Note: the PDK is modified. The flow below ran on ASAP7 with modified .lib files, in which the cells' delays, pin capacitances and power were randomly rescaled. The results are therefore not those of the original ASAP7. The other PDK files (.lef, .gds, wire RC) are unchanged.

**src/rtl/pep9_mem_pkg.sv**
```systemverilog
// Shared types and widths for the Pep9 CPU-side memory sequencer.
package pep9_mem_pkg;

  localparam int unsigned ADDR_W = 16;
  localparam int unsigned BYTE_W = 8;
  localparam int unsigned WORD_W = 16;

  // Width of the per-byte wait counter; covers the 2..255 timeout range.
  localparam int unsigned TMR_W = 8;

  localparam int unsigned TIMEOUT_CYCLES_DEFAULT = 64;

  typedef enum logic [2:0] {
    ST_IDLE,
    ST_BYTE0,
    ST_GAP,
    ST_BYTE1,
    ST_RESP
  } mem_state_t;

endpackage

```
**src/rtl/pep9_bus_timer.sv**
```systemverilog
// Saturating per-byte wait counter; expired_o flags the last allowed cycle.
module pep9_bus_timer
  import pep9_mem_pkg::*;
#(
  parameter int unsigned TIMEOUT_CYCLES = TIMEOUT_CYCLES_DEFAULT
) (
  input  logic clk_i,
  input  logic rst_i,
  input  logic clear_i,
  input  logic enable_i,
  output logic expired_o
);

  localparam logic [TMR_W-1:0] LIMIT = TMR_W'(TIMEOUT_CYCLES - 1);

  logic [TMR_W-1:0] count_q;
  logic [TMR_W-1:0] count_d;

  // Count waiting cycles, holding at the limit.
  always_comb begin
    count_d = count_q;
    if (clear_i) begin
      count_d = '0;
    end else if (enable_i && (count_q != LIMIT)) begin
      count_d = count_q + TMR_W'(1);
    end
  end

  // Counter register with synchronous reset.
  always_ff @(posedge clk_i) begin
    if (rst_i) begin
      count_q <= '0;
    end else begin
      count_q <= count_d;
    end
  end

  assign expired_o = (count_q == LIMIT);

endmodule

```
**src/rtl/pep9_mem_sequencer.sv**
```systemverilog
// Splits Pep9 byte/word accesses into big-endian byte transactions on the
// APB bridge interface, reassembles read data and enforces a per-byte timeout.
module pep9_mem_sequencer
  import pep9_mem_pkg::*;
#(
  parameter int unsigned TIMEOUT_CYCLES = TIMEOUT_CYCLES_DEFAULT
) (
  input  logic              sysclk,
  input  logic              reset,
  input  logic              cpu_req,
  input  logic [ADDR_W-1:0] cpu_addr,
  input  logic              cpu_we,
  input  logic              cpu_word,
  input  logic [WORD_W-1:0] cpu_wdata,
  output logic              cpu_ready,
  output logic              cpu_done,
  output logic              cpu_err,
  output logic [WORD_W-1:0] cpu_rdata,
  output logic              bus_req,
  output logic [ADDR_W-1:0] bus_addr,
  output logic [BYTE_W-1:0] bus_wdata,
  output logic              bus_we,
  input  logic              bus_done,
  input  logic [BYTE_W-1:0] bus_rdata
);

  mem_state_t        state_q, state_d;
  logic [ADDR_W-1:0] addr_q, addr_d;
  logic              we_q, we_d;
  logic              word_q, word_d;
  logic [WORD_W-1:0] wdata_q, wdata_d;

  logic              bus_req_q, bus_req_d;
  logic [ADDR_W-1:0] bus_addr_q, bus_addr_d;
  logic [BYTE_W-1:0] bus_wdata_q, bus_wdata_d;
  logic              bus_we_q, bus_we_d;
  logic              cpu_done_q, cpu_done_d;
  logic              cpu_err_q, cpu_err_d;
  logic [WORD_W-1:0] cpu_rdata_q, cpu_rdata_d;

  logic tmr_clr;
  logic tmr_en;
  logic tmr_expired;

  pep9_bus_timer #(
    .TIMEOUT_CYCLES(TIMEOUT_CYCLES)
  ) u_timer (
    .clk_i    (sysclk),
    .rst_i    (reset),
    .clear_i  (tmr_clr),
    .enable_i (tmr_en),
    .expired_o(tmr_expired)
  );

  // Next-state and registered-output decode; bus outputs are computed one
  // cycle ahead so they are register-driven yet aligned with the state.
  always_comb begin
    state_d     = state_q;
    addr_d      = addr_q;
    we_d        = we_q;
    word_d      = word_q;
    wdata_d     = wdata_q;
    bus_req_d   = bus_req_q;
    bus_addr_d  = bus_addr_q;
    bus_wdata_d = bus_wdata_q;
    bus_we_d    = bus_we_q;
    cpu_done_d  = 1'b0;
    cpu_err_d   = 1'b0;
    cpu_rdata_d = cpu_rdata_q;
    tmr_clr     = 1'b0;
    tmr_en      = 1'b0;

    unique case (state_q)
      ST_IDLE: begin
        if (cpu_req) begin
          addr_d      = cpu_addr;
          we_d        = cpu_we;
          word_d      = cpu_word;
          wdata_d     = cpu_wdata;
          cpu_rdata_d = '0;
          bus_req_d   = 1'b1;
          bus_addr_d  = cpu_addr;
          bus_wdata_d = cpu_word ? cpu_wdata[15:8] : cpu_wdata[7:0];
          bus_we_d    = cpu_we;
          tmr_clr     = 1'b1;
          state_d     = ST_BYTE0;
        end
      end

      ST_BYTE0: begin
        tmr_en = !bus_done;
        if (bus_done) begin
          bus_req_d = 1'b0;
          bus_we_d  = 1'b0;
          if (word_q) begin
            if (!we_q) cpu_rdata_d[15:8] = bus_rdata;
            state_d = ST_GAP;
          end else begin
            if (!we_q) cpu_rdata_d = {8'h00, bus_rdata};
            cpu_done_d = 1'b1;
            state_d    = ST_RESP;
          end
        end else if (tmr_expired) begin
          bus_req_d   = 1'b0;
          bus_we_d    = 1'b0;
          cpu_rdata_d = '0;
          cpu_done_d  = 1'b1;
          cpu_err_d   = 1'b1;
          state_d     = ST_RESP;
        end
      end

      ST_GAP: begin
        bus_req_d   = 1'b1;
        bus_addr_d  = addr_q + ADDR_W'(1);
        bus_wdata_d = wdata_q[7:0];
        bus_we_d    = we_q;
        tmr_clr     = 1'b1;
        state_d     = ST_BYTE1;
      end

      ST_BYTE1: begin
        tmr_en = !bus_done;
        if (bus_done) begin
          bus_req_d = 1'b0;
          bus_we_d  = 1'b0;
          if (!we_q) cpu_rdata_d[7:0] = bus_rdata;
          cpu_done_d = 1'b1;
          state_d    = ST_RESP;
        end else if (tmr_expired) begin
          bus_req_d   = 1'b0;
          bus_we_d    = 1'b0;
          cpu_rdata_d = '0;
          cpu_done_d  = 1'b1;
          cpu_err_d   = 1'b1;
          state_d     = ST_RESP;
        end
      end

      ST_RESP: begin
        state_d = ST_IDLE;
      end

      default: begin
        state_d = ST_IDLE;
      end
    endcase
  end

  // State, latched request fields and registered outputs.
  always_ff @(posedge sysclk) begin
    if (reset) begin
      state_q     <= ST_IDLE;
      addr_q      <= '0;
      we_q        <= 1'b0;
      word_q      <= 1'b0;
      wdata_q     <= '0;
      bus_req_q   <= 1'b0;
      bus_addr_q  <= '0;
      bus_wdata_q <= '0;
      bus_we_q    <= 1'b0;
      cpu_done_q  <= 1'b0;
      cpu_err_q   <= 1'b0;
      cpu_rdata_q <= '0;
    end else begin
      state_q     <= state_d;
      addr_q      <= addr_d;
      we_q        <= we_d;
      word_q      <= word_d;
      wdata_q     <= wdata_d;
      bus_req_q   <= bus_req_d;
      bus_addr_q  <= bus_addr_d;
      bus_wdata_q <= bus_wdata_d;
      bus_we_q    <= bus_we_d;
      cpu_done_q  <= cpu_done_d;
      cpu_err_q   <= cpu_err_d;
      cpu_rdata_q <= cpu_rdata_d;
    end
  end

  assign cpu_ready = (state_q == ST_IDLE);
  assign cpu_done  = cpu_done_q;
  assign cpu_err   = cpu_err_q;
  assign cpu_rdata = cpu_rdata_q;
  assign bus_req   = bus_req_q;
  assign bus_addr  = bus_addr_q;
  assign bus_wdata = bus_wdata_q;
  assign bus_we    = bus_we_q;

endmodule

```
**config.mk**
```make
export PLATFORM = asap7
export DESIGN_NAME = pep9_mem_sequencer
export DESIGN_NICKNAME = d
export VERILOG_FILES = /design/src/rtl/pep9_mem_pkg.sv /design/src/rtl/pep9_bus_timer.sv /design/src/rtl/pep9_mem_sequencer.sv
export SDC_FILE = /design/constraint.sdc
export NUM_CORES = 1
export LEC_CHECK = 0
export BUFFER_PORTS_ARGS = -buffer_cell BUFx2_ASAP7_75t_R
export CAP_MARGIN = 40
export CORE_MARGIN = 1
export CORE_UTILIZATION = 35
export CORNER = TC
export DETAILED_ROUTE_END_ITERATION = 6
export RECOVER_POWER = 50
export SYNTH_ARGS = -nofsm -noshare
export SYNTH_HDL_FRONTEND = slang
export SYNTH_HIERARCHICAL = 1
export SYNTH_MINIMUM_KEEP_SIZE = 0
export SYNTH_SLANG_ARGS = --single-unit
export TC_NLDM_LIB_FILES = /design/modified/asap7sc7p5t_AO_RVT_TT_nldm_211120.lib /design/modified/asap7sc7p5t_INVBUF_RVT_TT_nldm_220122.lib /design/modified/asap7sc7p5t_OA_RVT_TT_nldm_211120.lib /design/modified/asap7sc7p5t_SIMPLE_RVT_TT_nldm_211120.lib /design/modified/asap7sc7p5t_SEQ_RVT_TT_nldm_220123.lib
```
**constraint.sdc**
```tcl
# times in ps, capacitances in fF
create_clock -name sysclk -period 421 [get_ports sysclk]
set_input_delay 84.2 -clock sysclk [delete_from_list [all_inputs] [get_ports sysclk]]
set_output_delay 84.2 -clock sysclk [all_outputs]
set_load 0.5 [all_outputs]
```
**asap7_excerpts/config.mk**
```make
# From asap7/config.mk (excerpt)
# A value set with ?= is a default, which the design's own settings replace.
export DONT_USE_CELLS          = *x1p*_ASAP7* *xp*_ASAP7*
export DONT_USE_CELLS          += SDF* ICG*
export IO_PLACER_H             ?= M4
export IO_PLACER_V             ?= M5
export PLACE_DENSITY ?= 0.60
export MIN_ROUTING_LAYER       ?= M2
export MIN_CLK_ROUTING_LAYER   ?= M4
export MAX_ROUTING_LAYER       ?= M7
```
**asap7_excerpts/tech.lef**
```lef
# From asap7/lef/asap7_tech_1x_201209.lef (excerpt)
LAYER M2
  TYPE ROUTING ;
  DIRECTION HORIZONTAL ;
  WIDTH 0.018 ;
  PITCH 0.045 0.036 ;
END M2
LAYER M3
  TYPE ROUTING ;
  DIRECTION VERTICAL ;
  PITCH 0.036 ;
  WIDTH 0.018 ;
END M3
LAYER M4
  TYPE ROUTING ;
  DIRECTION HORIZONTAL ;
  PITCH 0.048 ;
  WIDTH 0.024 ;
END M4
LAYER M5
  TYPE ROUTING ;
  DIRECTION VERTICAL ;
  PITCH 0.048 ;
  WIDTH 0.024 ;
END M5
LAYER M6
  TYPE ROUTING ;
  DIRECTION HORIZONTAL ;
  PITCH 0.064 ;
  WIDTH 0.032 ;
END M6
LAYER M7
  TYPE ROUTING ;
  DIRECTION VERTICAL ;
  PITCH 0.064 ;
  WIDTH 0.032 ;
  TYPE ROUTING ;
  DIRECTION VERTICAL ;
END M7
# From asap7/lef/asap7sc7p5t_28_R_1x_220121a.lef (excerpt)
SITE asap7sc7p5t
  CLASS CORE ;
  SIZE 0.054 BY 0.270 ;
END asap7sc7p5t
```
**asap7_excerpts/setRC.tcl**
```tcl
# From asap7/setRC.tcl (excerpt)
# kohm/um and fF/um, for estimates until the routed wires are extracted.
set_layer_rc -layer M2 -resistance 4.62311E-02 -capacitance 1.84542E-01
set_layer_rc -layer M3 -resistance 3.63251E-02 -capacitance 1.53955E-01
set_layer_rc -layer M4 -resistance 2.03083E-02 -capacitance 1.89434E-01
set_layer_rc -layer M5 -resistance 1.93005E-02 -capacitance 1.71593E-01
set_layer_rc -layer M6 -resistance 1.18619E-02 -capacitance 1.76146E-01
set_layer_rc -layer M7 -resistance 1.25311E-02 -capacitance 1.47030E-01
set_wire_rc -signal -resistance 3.23151E-02 -capacitance 1.73323E-01
set_wire_rc -clock -resistance 5.13971E-02 -capacitance 1.44549E-01
```
**asap7_excerpts/modified/cells.lib**
```liberty
/* Modified .lib (not the original ASAP7 values) */
/* Excerpt of the modified library that the flow read. Cells: for some kinds of gate, the type with
   the most instances after synthesis (run 1). Some cells of the worst setup path after layout (run
   1) are included. Some of that path's arcs have their delay table, with only the index points near
   the path's slews and loads. Where several tables fit an arc's edges, the slowest sets its delay;
   tables that set no delay on this path are left out. Further tables are examples, with their first
   few index points only. Units and nominal conditions, the same in each file, are given once. Other
   cells, attributes and tables are omitted. */
/* /design/modified/asap7sc7p5t_AO_RVT_TT_nldm_211120.lib (modified) */
library (asap7sc7p5t_AO_RVT_TT_nldm_211120) {
  delay_model : table_lookup;
  capacitive_load_unit (1,ff);
  leakage_power_unit : "1pW";
  time_unit : "1ps";
  voltage_unit : "1V";
  nom_voltage : 0.7;
  lu_table_template (delay_template_7x7_x1) {
    variable_1 : input_net_transition;
    variable_2 : total_output_net_capacitance;
  }
  cell (AO22x1_ASAP7_75t_R) {
    area : 0.13122;
    pin (Y) {
      direction : output;
      function : "(A1 * A2) + (B1 * B2)";
      timing () {
        related_pin : "A2";
        timing_sense : positive_unate;
        timing_type : combinational;
        when : "(A1 * !B1 * B2)";
        cell_rise (delay_template_7x7_x1) {
          index_1 ("20, 40, 80");
          index_2 ("0.72, 1.44, 2.88");
          values ( \
            "32.5398, 37.0259, 44.8962", \
            "39.4342, 43.9843, 51.9013", \
            "48.9132, 53.5809, 61.6225" \
          );
        }
      }
    }
    pin (A1) {
      direction : input;
      capacitance : 0.298629;
    }
    pin (A2) {
      direction : input;
      capacitance : 0.326861;
    }
    pin (B1) {
      direction : input;
      capacitance : 0.317546;
    }
    pin (B2) {
      direction : input;
      capacitance : 0.338754;
    }
  }
  cell (AO32x1_ASAP7_75t_R) {
    area : 0.11664;
    leakage_power () {
      value : 107.053;
    }
    pin (Y) {
      direction : output;
      function : "(A1 * A2 * A3) + (B1 * B2)";
    }
    pin (A1) {
      direction : input;
      capacitance : 0.401919;
    }
    pin (A2) {
      direction : input;
      capacitance : 0.333498;
    }
    pin (A3) {
      direction : input;
      capacitance : 0.372262;
    }
    pin (B1) {
      direction : input;
      capacitance : 0.354441;
    }
    pin (B2) {
      direction : input;
      capacitance : 0.320906;
    }
  }
  cell (AOI211x1_ASAP7_75t_R) {
    area : 0.17496;
    pin (Y) {
      direction : output;
      function : "(!A1 * !B * !C) + (!A2 * !B * !C)";
      timing () {
        related_pin : "A1";
        timing_sense : negative_unate;
        timing_type : combinational;
        cell_fall (delay_template_7x7_x1) {
          index_1 ("10, 20");
          index_2 ("1.44, 2.88, 5.76");
          values ( \
            "24.5232, 34.9025, 55.2998", \
            "27.4365, 37.8615, 58.3548" \
          );
        }
      }
    }
    pin (A1) {
      direction : input;
      capacitance : 0.657082;
    }
    pin (A2) {
      direction : input;
      capacitance : 0.724046;
    }
    pin (B) {
      direction : input;
      capacitance : 0.704538;
    }
    pin (C) {
      direction : input;
      capacitance : 0.771352;
    }
  }
}
/* /design/modified/asap7sc7p5t_INVBUF_RVT_TT_nldm_220122.lib (modified) */
library (asap7sc7p5t_INVBUF_RVT_TT_nldm_211120) {
  lu_table_template (delay_template_7x7_x1) {
    variable_1 : input_net_transition;
    variable_2 : total_output_net_capacitance;
  }
  cell (BUFx2_ASAP7_75t_R) {
    area : 0.0729;
    leakage_power () {
      value : 139.155;
    }
    pin (Y) {
      direction : output;
      function : "A";
      timing () {
        related_pin : "A";
        timing_sense : positive_unate;
        timing_type : combinational;
        cell_rise (delay_template_7x7_x1) {
          index_1 ("5, 10");
          index_2 ("1.44, 2.88");
          values ( \
            "13.0257, 15.576", \
            "14.393, 16.8897" \
          );
        }
      }
    }
    pin (A) {
      direction : input;
      capacitance : 0.518251;
    }
  }
  cell (INVx1_ASAP7_75t_R) {
    area : 0.04374;
    leakage_power () {
      value : 49.1124;
    }
    pin (Y) {
      direction : output;
      function : "!A";
      timing () {
        related_pin : "A";
        timing_sense : negative_unate;
        timing_type : combinational;
        cell_rise (delay_template_7x7_x1) {
          index_1 ("5, 10, 20, 40");
          index_2 ("1.44, 2.88, 5.76");
          values ( \
            "12.0063, 19.0021, 32.9102", \
            "14.1714, 21.1217, 35.0604", \
            "18.6277, 25.8208, 39.5982", \
            "25.2523, 34.448, 48.7535" \
          );
        }
      }
    }
    pin (A) {
      direction : input;
      capacitance : 0.576533;
    }
  }
}
/* /design/modified/asap7sc7p5t_OA_RVT_TT_nldm_211120.lib (modified) */
library (asap7sc7p5t_OA_RVT_TT_nldm_211120) {
  lu_table_template (delay_template_7x7_x1) {
    variable_1 : input_net_transition;
    variable_2 : total_output_net_capacitance;
  }
  power_lut_template (power_template_7x7_x1) {
    variable_1 : input_transition_time;
    variable_2 : total_output_net_capacitance;
  }
  cell (OA21x2_ASAP7_75t_R) {
    area : 0.10206;
    leakage_power () {
      value : 174.266;
    }
    pin (Y) {
      direction : output;
      function : "(A1 * B) + (A2 * B)";
      timing () {
        related_pin : "A1";
        timing_sense : positive_unate;
        timing_type : combinational;
        cell_rise (delay_template_7x7_x1) {
          index_1 ("5, 10");
          index_2 ("1.44, 2.88, 5.76");
          values ( \
            "27.135, 31.8794, 40.114", \
            "29.0916, 33.8327, 42.0571" \
          );
        }
      }
      internal_power () {
        related_pin : "B";
        when : "(!A1 * A2)";
        rise_power (power_template_7x7_x1) {
          index_1 ("5, 10");
          index_2 ("1.44, 2.88");
          values ( \
            "0.157901, 0.165532", \
            "0.154535, 0.161936" \
          );
        }
      }
    }
    pin (A1) {
      direction : input;
      capacitance : 0.54359;
    }
    pin (A2) {
      direction : input;
      capacitance : 0.573193;
    }
    pin (B) {
      direction : input;
      capacitance : 0.561201;
    }
  }
}
/* /design/modified/asap7sc7p5t_SIMPLE_RVT_TT_nldm_211120.lib (modified) */
library (asap7sc7p5t_SIMPLE_RVT_TT_nldm_211120) {
  lu_table_template (delay_template_7x7_x1) {
    variable_1 : input_net_transition;
    variable_2 : total_output_net_capacitance;
  }
  power_lut_template (power_template_7x7_x1) {
    variable_1 : input_transition_time;
    variable_2 : total_output_net_capacitance;
  }
  cell (AND2x2_ASAP7_75t_R) {
    area : 0.08748;
    leakage_power () {
      value : 196.22;
    }
    pin (Y) {
      direction : output;
      function : "(A * B)";
      timing () {
        related_pin : "A";
        timing_sense : positive_unate;
        timing_type : combinational;
        cell_rise (delay_template_7x7_x1) {
          index_1 ("5, 10");
          index_2 ("1.44, 2.88, 5.76");
          values ( \
            "21.3875, 25.3314, 32.1834", \
            "22.7207, 26.6527, 33.5311" \
          );
        }
      }
    }
    pin (A) {
      direction : input;
      capacitance : 0.43016;
    }
    pin (B) {
      direction : input;
      capacitance : 0.468427;
    }
  }
  cell (NAND2x1_ASAP7_75t_R) {
    area : 0.08748;
    leakage_power () {
      value : 70.2513;
    }
    pin (Y) {
      direction : output;
      function : "(!A) + (!B)";
      timing () {
        related_pin : "A";
        timing_sense : negative_unate;
        timing_type : combinational;
        cell_rise (delay_template_7x7_x1) {
          index_1 ("5, 10");
          index_2 ("0.72, 1.44");
          values ( \
            "10.896, 14.0084", \
            "12.6971, 15.9117" \
          );
        }
      }
      internal_power () {
        related_pin : "B";
        rise_power (power_template_7x7_x1) {
          index_1 ("5, 10, 20");
          index_2 ("0.72, 1.44, 2.88");
          values ( \
            "0.122154, 0.127013, 0.130949", \
            "0.117348, 0.121155, 0.125559", \
            "0.112594, 0.115491, 0.119879" \
          );
        }
      }
    }
    pin (A) {
      direction : input;
      capacitance : 0.712932;
    }
    pin (B) {
      direction : input;
      capacitance : 0.713038;
    }
  }
  cell (NOR2x1_ASAP7_75t_R) {
    area : 0.08748;
    leakage_power () {
      value : 102.578;
    }
    pin (Y) {
      direction : output;
      function : "(!A * !B)";
      timing () {
        related_pin : "A";
        timing_sense : negative_unate;
        timing_type : combinational;
        cell_rise (delay_template_7x7_x1) {
          index_1 ("5, 10");
          index_2 ("0.72, 1.44");
          values ( \
            "8.54645, 11.13", \
            "9.93105, 12.535" \
          );
        }
      }
    }
    pin (A) {
      direction : input;
      capacitance : 0.991346;
    }
    pin (B) {
      direction : input;
      capacitance : 1.00701;
    }
  }
  cell (OR2x6_ASAP7_75t_R) {
    area : 0.17496;
    pin (Y) {
      direction : output;
      function : "(A) + (B)";
      timing () {
        related_pin : "B";
        timing_sense : positive_unate;
        timing_type : combinational;
        cell_fall (delay_template_7x7_x1) {
          index_1 ("40, 80, 160");
          index_2 ("2.88, 5.76");
          values ( \
            "38.4732, 41.6421", \
            "46.7962, 50.1434", \
            "58.6185, 62.2015" \
          );
        }
      }
    }
    pin (A) {
      direction : input;
      capacitance : 0.843911;
    }
    pin (B) {
      direction : input;
      capacitance : 0.832424;
    }
  }
  cell (OR3x1_ASAP7_75t_R) {
    area : 0.08748;
    leakage_power () {
      value : 76.0656;
    }
    pin (Y) {
      direction : output;
      function : "(A) + (B) + (C)";
      timing () {
        related_pin : "C";
        timing_sense : positive_unate;
        timing_type : combinational;
        cell_fall (delay_template_7x7_x1) {
          index_1 ("20, 40, 80");
          index_2 ("0.72, 1.44");
          values ( \
            "34.5904, 38.5773", \
            "38.6839, 42.7101", \
            "44.5454, 48.7427" \
          );
        }
      }
    }
    pin (A) {
      direction : input;
      capacitance : 0.490952;
    }
    pin (B) {
      direction : input;
      capacitance : 0.459041;
    }
    pin (C) {
      direction : input;
      capacitance : 0.459279;
    }
  }
  cell (XOR2x2_ASAP7_75t_R) {
    area : 0.16038;
    leakage_power () {
      value : 198.615;
    }
    pin (Y) {
      direction : output;
      function : "(A * !B) + (!A * B)";
      timing () {
        related_pin : "A";
        timing_sense : positive_unate;
        timing_type : combinational;
        when : "!B";
        cell_rise (delay_template_7x7_x1) {
          index_1 ("5, 10, 20");
          index_2 ("1.44, 2.88");
          values ( \
            "19.9337, 23.3144", \
            "20.9776, 24.3559", \
            "22.9131, 26.2757" \
          );
        }
      }
    }
    pin (A) {
      direction : input;
      capacitance : 0.948462;
    }
    pin (B) {
      direction : input;
      capacitance : 1.00119;
    }
  }
}
/* /design/modified/asap7sc7p5t_SEQ_RVT_TT_nldm_220123.lib (modified) */
library (asap7sc7p5t_SEQ_RVT_TT_nldm_220123) {
  lu_table_template (delay_template_7x7) {
    variable_1 : input_net_transition;
    variable_2 : total_output_net_capacitance;
  }
  power_lut_template (passive_power_template_7x1) {
    variable_1 : input_transition_time;
  }
  cell (DFFHQNx1_ASAP7_75t_R) {
    area : 0.2916;
    leakage_power () {
      value : 186.087;
    }
    pin (QN) {
      direction : output;
      function : "IQN";
      timing () {
        related_pin : "CLK";
        timing_sense : non_unate;
        timing_type : rising_edge;
        cell_fall (delay_template_7x7) {
          index_1 ("5, 10, 20");
          index_2 ("1.44, 2.88");
          values ( \
            "63.2864, 73.6811", \
            "65.4581, 75.8539", \
            "69.5493, 79.9429" \
          );
        }
      }
    }
    pin (CLK) {
      direction : input;
      capacitance : 0.479483;
      internal_power () {
        when : "(!D * !QN)";
        fall_power (passive_power_template_7x1) {
          index_1 ("5, 10, 20");
          values ( \
            "0.556622, 0.553293, 0.547571" \
          );
        }
      }
    }
    pin (D) {
      direction : input;
      capacitance : 0.56441;
    }
    ff (IQN,IQNN) {
      clocked_on : "CLK";
      next_state : "!D";
    }
  }
}
```
(results with the modified .lib)
-- After elaboration in Yosys (flattened, before gate mapping)
Cells that the tools add are included.
- word-level logic and storage cells: 77
- register bits: 81
- output and inout port bits: 45
- reductions and logical operators: 14
- equal/unequal tests: 11
- $add $sub $neg: 2
- mux-type cells: 35
- bitwise gates (word level): 1
- operators by type and width (kind ; number):
    $mux 16 ; 5
    $mux 8 ; 7
    $pmux 16 s3 ; 1
    $pmux 16 s2 ; 1
    $add 16x1->16 const B ; 1
    $pmux 8 s2 ; 1
    $mux 3 ; 5
    $pmux 3 s4 ; 1
    $mux 1 ; 10
    $ne 3x3->1 const B ; 3
    $add 8x1->8 const B ; 1
    $eq 8x6->1 const B ; 1
    $ne 8x6->1 const B ; 1
    $eq 3x2->1 const B ; 2
    $pmux 1 s3 ; 2
    $reduce_bool 3->1 ; 2
    $reduce_and 5->1 ; 1
    $ne 2x2->1 const B ; 2
    $pmux 1 s2 ; 2
    $reduce_and 2->1 ; 2
    $reduce_and 4->1 ; 1
    $reduce_or 2->1 ; 2
    $eq 3x1->1 const B ; 1
    $logic_not 3->1 ; 1
    other kinds (7) ; 7

-- Longest topological paths before layout
Gate-level depths: netlist (run 1).
- word-level depth: 4
- mapped depth: 8

-- Cells and area by module
The synthesis (run 1) kept the hierarchy.
- by module, submodules not included (module ; times used ; cells an instance ; area an instance (um2)):
    pep9_mem_sequencer ; 1 ; 404 ; 51.482
    pep9_bus_timer ; 1 ; 49 ; 6.226

-- Worst setup path before layout (run 1)
No wires, ideal clock.
- kind: flip-flop to flip-flop
- start point: register u_timer.count_q[4]
- end point: register cpu_rdata_q[10] (netlist: cpu_rdata[10])
- period minus slack after synthesis: 387.7 ps
- slack: 33.3 ps
- data required time: 415.0 ps
- data arrival time: 381.7 ps
- stages on the path, launching flop included: 9
- setup time: 6.0 ps
- cell sequence: DFFHQNx1 -> OR2x6 -> OR5x1 -> OR3x1 -> INVx1 -> AO22x1 -> AOI211x1 -> AO32x1 -> BUFx2
- cells in the longest elaborated chain, start to end: 4
- elaborated cells between the ends (all ways): 5
- ends and longest elaborated chain (element ; line ; source):
    from (decl) ; pep9_bus_timer.sv:16 ; logic [TMR_W-1:0] count_q;
    from (signal assigned) ; pep9_bus_timer.sv:34 ; count_q <= count_d;
    $eq 8x6->1 * ; pep9_bus_timer.sv:38 ; assign expired_o = (count_q == LIMIT);
    net tmr_expired ; pep9_mem_sequencer.sv:43 ; logic tmr_expired;
    $mux 16 * ; - ;
    $mux 8 or $mux 16 (tied branches) ; - ;
    $pmux 16 s3 * ; - ;
    to (signal assigned) ; pep9_mem_sequencer.sv:177 ; cpu_rdata_q <= cpu_rdata_d;
    to (decl) ; pep9_mem_sequencer.sv:39 ; logic [WORD_W-1:0] cpu_rdata_q, cpu_rdata_d;
Mark *: on every way through the listed nets, which the timed path passes. The rest lies on a longest branch. The select of a mux whose other input is x is not followed.
A chain may end at the register's enable or synchronous reset.

-- Final worst setup path (run 1)
- start point: register u_timer.count_q[5]
- end point: register cpu_rdata_q[12] (netlist: cpu_rdata[12])
The elaborated chain is that of the path after synthesis.

-- Use of the excerpt's cells after synthesis (run 1)
- instances and area (cell ; number ; total area (um2)):
    DFFHQNx1 ; 81 ; 23.620
    INVx1 ; 58 ; 2.537
    BUFx2 ; 39 ; 2.843
    NAND2x1 ; 35 ; 3.062
    OA21x2 ; 29 ; 2.960
    AO32x1 ; 24 ; 2.799
    AND2x2 ; 23 ; 2.012
    NOR2x1 ; 19 ; 1.662
    OR3x1 ; 16 ; 1.400
    XOR2x2 ; 5 ; 0.802
    AOI211x1 ; 3 ; 0.525
    AO22x1 ; 2 ; 0.262
    OR2x6 ; 1 ; 0.175
    types not in the excerpt (19) ; 118 ; 13.049
    all cells ; 453 ; 57.708

-- Cell delays on the worst setup path of the routed design (run 1)
Loads are pin plus wire capacitance. Wire resistance can move a delay away from a plain table lookup.
- kind: flip-flop to flip-flop
- clock arrival at the launching flip-flop: 47.2 ps
- arc by arc (cell ; pins ; edges ; input wire delay (ps) ; slew at the input (ps) ; fanout ; load (fF) ; arc delay (ps) ; output arrival (ps)):
    DFFHQNx1 ; CLK->QN ; rise->fall ; 0.0 ; 18.9 ; 3 ; 2.70 ; 78.1 ; 125.3
    OR2x6 ; B->Y ; fall->fall ; 0.1 ; 42.6 ; 5 ; 4.05 ; 40.2 ; 165.7
    OR5x1 ; E->Y ; fall->fall ; 0.3 ; 14.7 ; 3 ; 2.25 ; 62.1 ; 228.1
    OR3x1 ; C->Y ; fall->fall ; 0.2 ; 31.2 ; 1 ; 0.62 ; 36.3 ; 264.6
    INVx1 ; A->Y ; fall->rise ; 0.0 ; 13.7 ; 5 ; 3.72 ; 26.7 ; 291.3
    AO22x1 ; A2->Y ; rise->rise ; 0.2 ; 44.7 ; 1 ; 0.80 ; 41.1 ; 332.6
    AOI211x1 ; A1->Y ; rise->fall ; 0.1 ; 18.6 ; 8 ; 3.79 ; 43.7 ; 376.4
    AO32x1 ; B1->Y ; fall->fall ; 0.3 ; 73.7 ; 1 ; 0.65 ; 58.3 ; 435.0
- data arrival time: 435.0 ps
- data required time: 462.6 ps
- slack: 27.6 ps

(results with the modified .lib)
==> summary.md, run 1 <==
| Metric | Value |
|---|---|
| Die width | 14.8 µm |
| R2R Setup Slk | 28 ps |
| Die ar. | approximately 220 µm² |
| Iteration-0 DRC Markers | between 100 and 150 |
| First-pass GRT wire length | 1940 µm |
| Yosys reg bits | approximately 80 |
| Synth top area share | between 40 and 50% |
| Largest area contributor in the netlist | DFFHQNx1 |
| Initial DRT Pass Iterations | 3 |
| Io pins | 91 |
| Hold Crit Class | primary input to flip-flop |
| Crit path max fanout | 8 |
| Seq/Total Area, Yosys | 40.9% |
| Critical Path Sink Type | flip-flop |
| Hpwl dp | ~870 µm |
| M3 Routed Length | 537 µm |
| Synth area leaders | DFFHQNx1, NAND2x1, OA21x2 |
| Post-Syn Area | 57.7 µm² |
| Fmax | 2540 MHz |
| Num CTS Buffers | 9 |
| Syn avg cell area | 0.127 µm² |
| Hold path depth | 2 |
| Largest net degree at the start of global routing | 55 |
| Number of global-route vias before repair | 4,096 |
| Max-slew violations | 0 |
| Final core utilization | 40.8% |
| Core Area | roughly 160 µm² |
| TritonCTS Sinks | 81 |
| Post-layout min period | 393 ps |
| Crit share post-route | 93.4% |
| Via-to-Cell Ratio | 6.77 |
| Final hold vios | 0 |
| Max-cap viol count | 0 |
| Worst r2r dst | cpu_rdata[12] |
| Setup TNS | 0 ps |
| Clock Skew | 3.22 ps |
| M4 wire len | 109 µm |
| Clock Path Buffers | 2 |
| N_diodes | 0 |
| Non-Filler Instances | just over 600 |
| R2R depth | 7 |
| Peak supply drop | between 1.5 and 2 mV |
| Synth warn | 33 |
| CP Data Required Time | 463 ps |
| Worst Min Path Start | bus_rdata[0] |
| Crit start category | flip-flop |
| Net Count, Synth | 499 |
| Fill cells | 858 |
| Area of the multi-input gates | 28.0 µm² |
| # setup viols final | 0 |
| Die height | 14.8 µm |
| Vias | 4,181 |
| RSZ-0062 raised after global routing | no |
| CTS clk-pin slew, worst paths | 20 ps |
| Total Routing Usage GR | 6.73% |
| NumNets Final | roughly 570 |
| Cell area power density | 7030 nW/µm² |
| Mapped Cells | approximately 450 |
| Starting Density | a little over a third |
| WHS Endpoint | cpu_rdata[8] |
| Worst reg2reg path startpoint | u_timer/count_q[5] |
| Lkg Pwr | roughly 54 nW |
| DR WL/cell | roughly 1.9 µm |
| Cell variety after synth | 32 |
| DP Cell Count | 600 |
| Drt total wl | 1190 µm |
| Port Buffers | 90 |
| M2 wire length | 489 µm |
| Root buffer cell | BUFx4 |
| Cell Rows | 47 |
| Post-CTS Hold Fix Bufs | 0 |
| Status | complete, no violations |
| Critical path arrival | about 440 ps |
| Slew @ Worst Pin | 216 ps |
| CTS tree | built |
| H-tree depth | 3 |
| Final RePlAce weighted congestion | 0.518 |
| Overall Power | 0.467 mW |
| Share of layout cells above drive strength 1 | 39.1% |
| Slew margin rel. | 32.5% |
| Clock Latency Late Sink | 48 ps |
| Gr ovfl total | 0 |
| Routed Antenna Nets | 0 |
| FF/Latch Area | 23.6 µm² |
| Area grow syn2layout | 15.0% |
| DRC Markers | 0 |
| Setup Crit Path Kind | flip-flop to flip-flop |
-- worst max-delay path by stage --
| stage | from | end | slack (ps) | cells after the start |
|---|---|---|---|---|
| after global routing | u_timer/count_q[5] | cpu_rdata[12] | 10 | 7 |
| after global placement | u_timer/count_q[4] | cpu_rdata[10] | 21 | 7 |
| after detailed placement | u_timer/count_q[4] | cpu_rdata[14] | 14 | 7 |
| final | u_timer/count_q[5] | cpu_rdata[12] | 28 | 7 |
| after floorplan | u_timer/count_q[4] | cpu_rdata[10] | 33 | 8 |
| after CTS | u_timer/count_q[4] | cpu_rdata[14] | 10 | 7 |
-- layout make-up --
cell class,instances,area share [%]
clock buffers,11,2.15
inverters,60,4.04
multi-input cells,267,42.2
flip-flops and latches,81,35.6
well taps,94,4.13
clock inverters,5,0.703
repair buffers,100,11.2
-- timing repair --
| item | 4_1_cts | 5_1_grt |
|---|---|---|
| gates resized for setup | 0 | 0 |
| setup endpoints to repair | 0 | 8 |
| setup buffers | 0 | 2 |
-- placed cells by master (no fill, tap or decap), drive strengths merged --
cell type  count
AND2          23
AND3          16
AND4           5
AO21          13
AO22           2
AO221          3
AO32          24
AOI21          4
AOI211         3
BUF          111
DFFHQN        81
INV           65
NAND2         36
NOR2          19
NOR3           2
OA21          29
OA211         20
OA31           2
OAI21         18
OAI22          9
OR2            5
OR3           16
OR4            9
OR5            3
XNOR2          1
XOR2           5
-- logic make-up after synthesis --
logic type	after synthesis	synth area share, %
flip-flops	81	40.9
buffers and inverters	105	10.5
XOR/XNOR	6	1.67
AND/OR/NAND/NOR	134	21.3
AO/OA/AOI/OAI	127	25.6
-- cell usage after synthesis --
library cell,instances
OR4x1,9
AO21x1,13
AND3x1,16
OA21x2,29
OA211x2,20
NAND2x2,1
INVx1,58
BUFx2,39
DFFHQNx1,81
AO22x1,2
XOR2x2,5
AND4x1,4
OR2x2,4
OAI22x1,9
NOR3x1,2
OR3x1,16
OR5x1,3
INVx2,1
OR2x6,1
OA31x2,2
OAI21x1,18
BUFx3,6
AND4x2,1
AOI21x1,4
AOI211x1,3
NAND2x1,35
AND2x2,23
NOR2x1,19
AO32x1,24
INVx3,1
XNOR2x2,1
AO221x1,3
-- worst max-delay path, cell delays in order, from the launching register on --
cell,delay [ps]
DFFHQNx1,78
OR2x6,40
OR5x1,62
OR3x1,36
INVx1,27
AO22x1,41
AOI211x1,44
AO32x1,58
-- per-layer routing --
layer  global-route usage, %  vias to the layer above  share of wire (%)
M1                         -                     1677                  -
M2                      15.1                     2218                 41
M3                      12.5                      225                 45
M4                      2.75                       61                9.1
M5                      2.77                        0                4.8
M6                         0                        0                  0
M7                         0                        -                  0
-- state kept, by name (all words and copies together), names as in the netlist --
signal           flops
cpu_err              1
bus_we               1
bus_wdata            8
we_q                 1
cpu_rdata           16
state_q              3
u_timer/count_q      8
bus_addr            16
cpu_done             1
bus_req              1
word_q               1
wdata_q              8
addr_q              16
-- per-stage QoR --
| step | worst slack [ps] | cell area, µm² | hold WS [ps] |
|---|---|---|---|
| global route | 10.2 | 66.3 | 52.2 |
| detailed placement | 14.4 | 64.4 | 77.5 |
| floorplan | 33.3 | 57.7 | 73.8 |
| global placement | 21.5 | 64.4 | 76.6 |
| CTS | 10.4 | 66.3 | 54.7 |
| finish | 27.6 | 66.3 | 56.6 |
-- where the power goes --
group	total, mW	internal [mW]	switching (mW)
registers	0.250	0.238	0.0112
clock network	0.142	0.0566	0.0850
logic	0.0753	0.0355	0.0397
Note: power is estimated with default switching activity, not from simulation.
==> inputs of run 2 (changes only) <==
--- a/config.mk
+++ b/config.mk
@@ -11,7 +11,7 @@
 export CORE_UTILIZATION = 35
 export CORNER = TC
 export DETAILED_ROUTE_END_ITERATION = 6
-export RECOVER_POWER = 50
+export RECOVER_POWER = 25
 export SYNTH_ARGS = -nofsm -noshare
 export SYNTH_HDL_FRONTEND = slang
 export SYNTH_HIERARCHICAL = 1
(results with the modified .lib)
==> run 2 against run 1 <==
  * Global-route usage stayed put
  * Design area is 0.13% higher
  * Critical path type unchanged
  * Sequential share of layout area hardly changed
  * First-iteration DRC count is 14% lower
  * Routed wire length hardly changed
  * Largest cell class unchanged
==> summary.md, run 2 (synthesized netlist as in run 1, its figures left out) <==
| Metric | Value |
|---|---|
| Status | complete, no violations |
| Post-CTS Hold Fix Bufs | 0 |
| Fill cells | 856 |
| Vias | 4,218 |
| Max-cap viol count | 0 |
| Root buffer cell | BUFx4 |
| Peak supply drop | 1.72 mV |
| M2 wire length | 491 µm |
| Post-layout min period | 392 ps |
| Die width | 14.8 µm |
| Iteration-0 DRC Markers | 125 |
| Crit start category | flip-flop |
| Number of global-route vias before repair | roughly 4,100 |
| Crit share post-route | between 90 and 100% |
| Setup Crit Path Kind | flip-flop to flip-flop |
| Cell Rows | 47 |
| First-pass GRT wire length | 1940 µm |
| Share of layout cells above drive strength 1 | 39.3% |
| Fmax | 2550 MHz |
| Largest net degree at the start of global routing | 55 |
| NumNets Final | approximately 570 |
| CTS tree | built |
| Lkg Pwr | 53.7 nW |
| Port Buffers | 90 |
| Io pins | just over 90 |
| Clock Latency Late Sink | 49 ps |
| DR WL/cell | 1.93 µm |
| N_diodes | 0 |
| Overall Power | between 0.4 and 0.5 mW |
| Drt total wl | 1200 µm |
| M4 wire len | roughly 110 µm |
| Clock Path Buffers | 2 |
| # setup viols final | 0 |
| Critical Path Sink Type | flip-flop |
| Slew @ Worst Pin | between 100 and 150 ps |
| RSZ-0062 raised after global routing | no |
| Post_cts resized | 0 |
| Starting Density | 35.5% |
| Final hold vios | 0 |
| CTS clk-pin slew, worst paths | slightly below 20 ps |
| Hpwl dp | 867 µm |
| Final RePlAce weighted congestion | 0.518 |
| Clock Skew | roughly 3.4 ps |
| Total Routing Usage GR | 6.73% |
| Setup TNS | 0 ps |
| Worst reg2reg path startpoint | u_timer/count_q[5] |
| Via-to-Cell Ratio | 6.83 |
| Initial DRT Pass Iterations | 3 |
| Max-slew violations | 0 |
| Num CTS Buffers | 9 |
| Core Area | between 150 and 200 µm² |
| Hold Crit Class | primary input to flip-flop |
| Gr ovfl total | 0 |
| M3 Routed Length | 538 µm |
| Die ar. | about 220 µm² |
| Commonest cells after routing, fill and taps aside | BUFx2, DFFHQNx1, INVx1 |
| Routed Antenna Nets | 0 |
| CP Data Required Time | 463 ps |
| H-tree depth | 3 |
| Area grow syn2layout | 15.1% |
| DRC Markers | 0 |
| Crit path max fanout | 8 |
| Critical path arrival | 434 ps |
| Worst Min Path Start | bus_rdata[0] |
| Die height | 14.8 µm |
| Crit. Startpoint | u_timer/count_q[5] |
| TritonCTS Sinks | 81 |
| Commonest non-fill, non-tap cell in the layout | BUFx2 |
| Slew margin rel. | 64.6% |
| Cell area power density | 7030 nW/µm² |
-- run 2: changes by cell type in the layout (fill, tap and decap cells not counted) --
cell and delta:
BUFx2 -2, BUFx3 +2, NAND2x1 -1, NAND2x2 +1
-- run 2: what timing repair did --
item / in CTS / in global routing
endpoints found under the hold margin: 0 / 0
setup buffers: 0 / 2
setup endpoints to repair: 0 / 8
-- run 2: area by class of cell --
cell class	count	area (µm²)	share of cell area, %
clock buffer	11	1.43	2.15
clock inverter	5	0.467	0.702
multi-input combinational	267	28.1	42.2
inverter	60	2.68	4.04
tap	94	2.74	4.13
timing repair buffer	100	7.44	11.2
sequential	81	23.6	35.6
-- run 2: worst max-delay path, cell delays in order (launching register included) --
cell,delay [ps]
DFFHQNx1,78
OR2x6,40
OR5x1,62
OR3x1,36
INVx1,27
AO22x1,41
AOI211x1,43
AO32x1,58
-- run 2: path summary, 6_finish.rpt --
check | end | slack (ps) | cells after the start
worst max-delay path | cpu_rdata[12] | 29 | 7
worst max register to register | cpu_rdata[12] | 29 | 7
worst min-delay path | cpu_rdata[8] | 56 | 2
worst min register to register | bus_we | 78 | 2
-- run 2: metal layers --
| layer | track usage (%) | share of wire, % |
|---|---|---|
| M5 | 2.77 | 4.8 |
| M4 | 2.75 | 9.0 |
| M3 | 12.5 | 45 |
| M2 | 15.1 | 41 |
| M6 | 0 | 0 |
| M7 | 0 | 0 |
-- run 2: through the flow --
stage | utilization, % | instance area, µm² | cells | hold slack (ps) | setup WS [ps]
after detailed placement | 39.6 | 64.4 | 600 | 77.5 | 14.4
after global placement | 39.6 | 64.4 | 600 | 76.6 | 21.5
final | 40.9 | 66.4 | 618 | 56.5 | 29.1
after floorplan | - | 57.7 | 453 | 73.8 | 33.3
after global routing | 40.9 | 66.4 | 618 | 52.2 | 10.2
after CTS | 40.8 | 66.3 | 616 | 54.7 | 10.4
-- run 2: power breakdown --
group | switching (mW) | internal, mW | leakage (nW)
sequential | 0.0112 | 0.238 | 14.6
clock | 0.0854 | 0.0566 | 2.44
combinational | 0.0399 | 0.0355 | 36.7
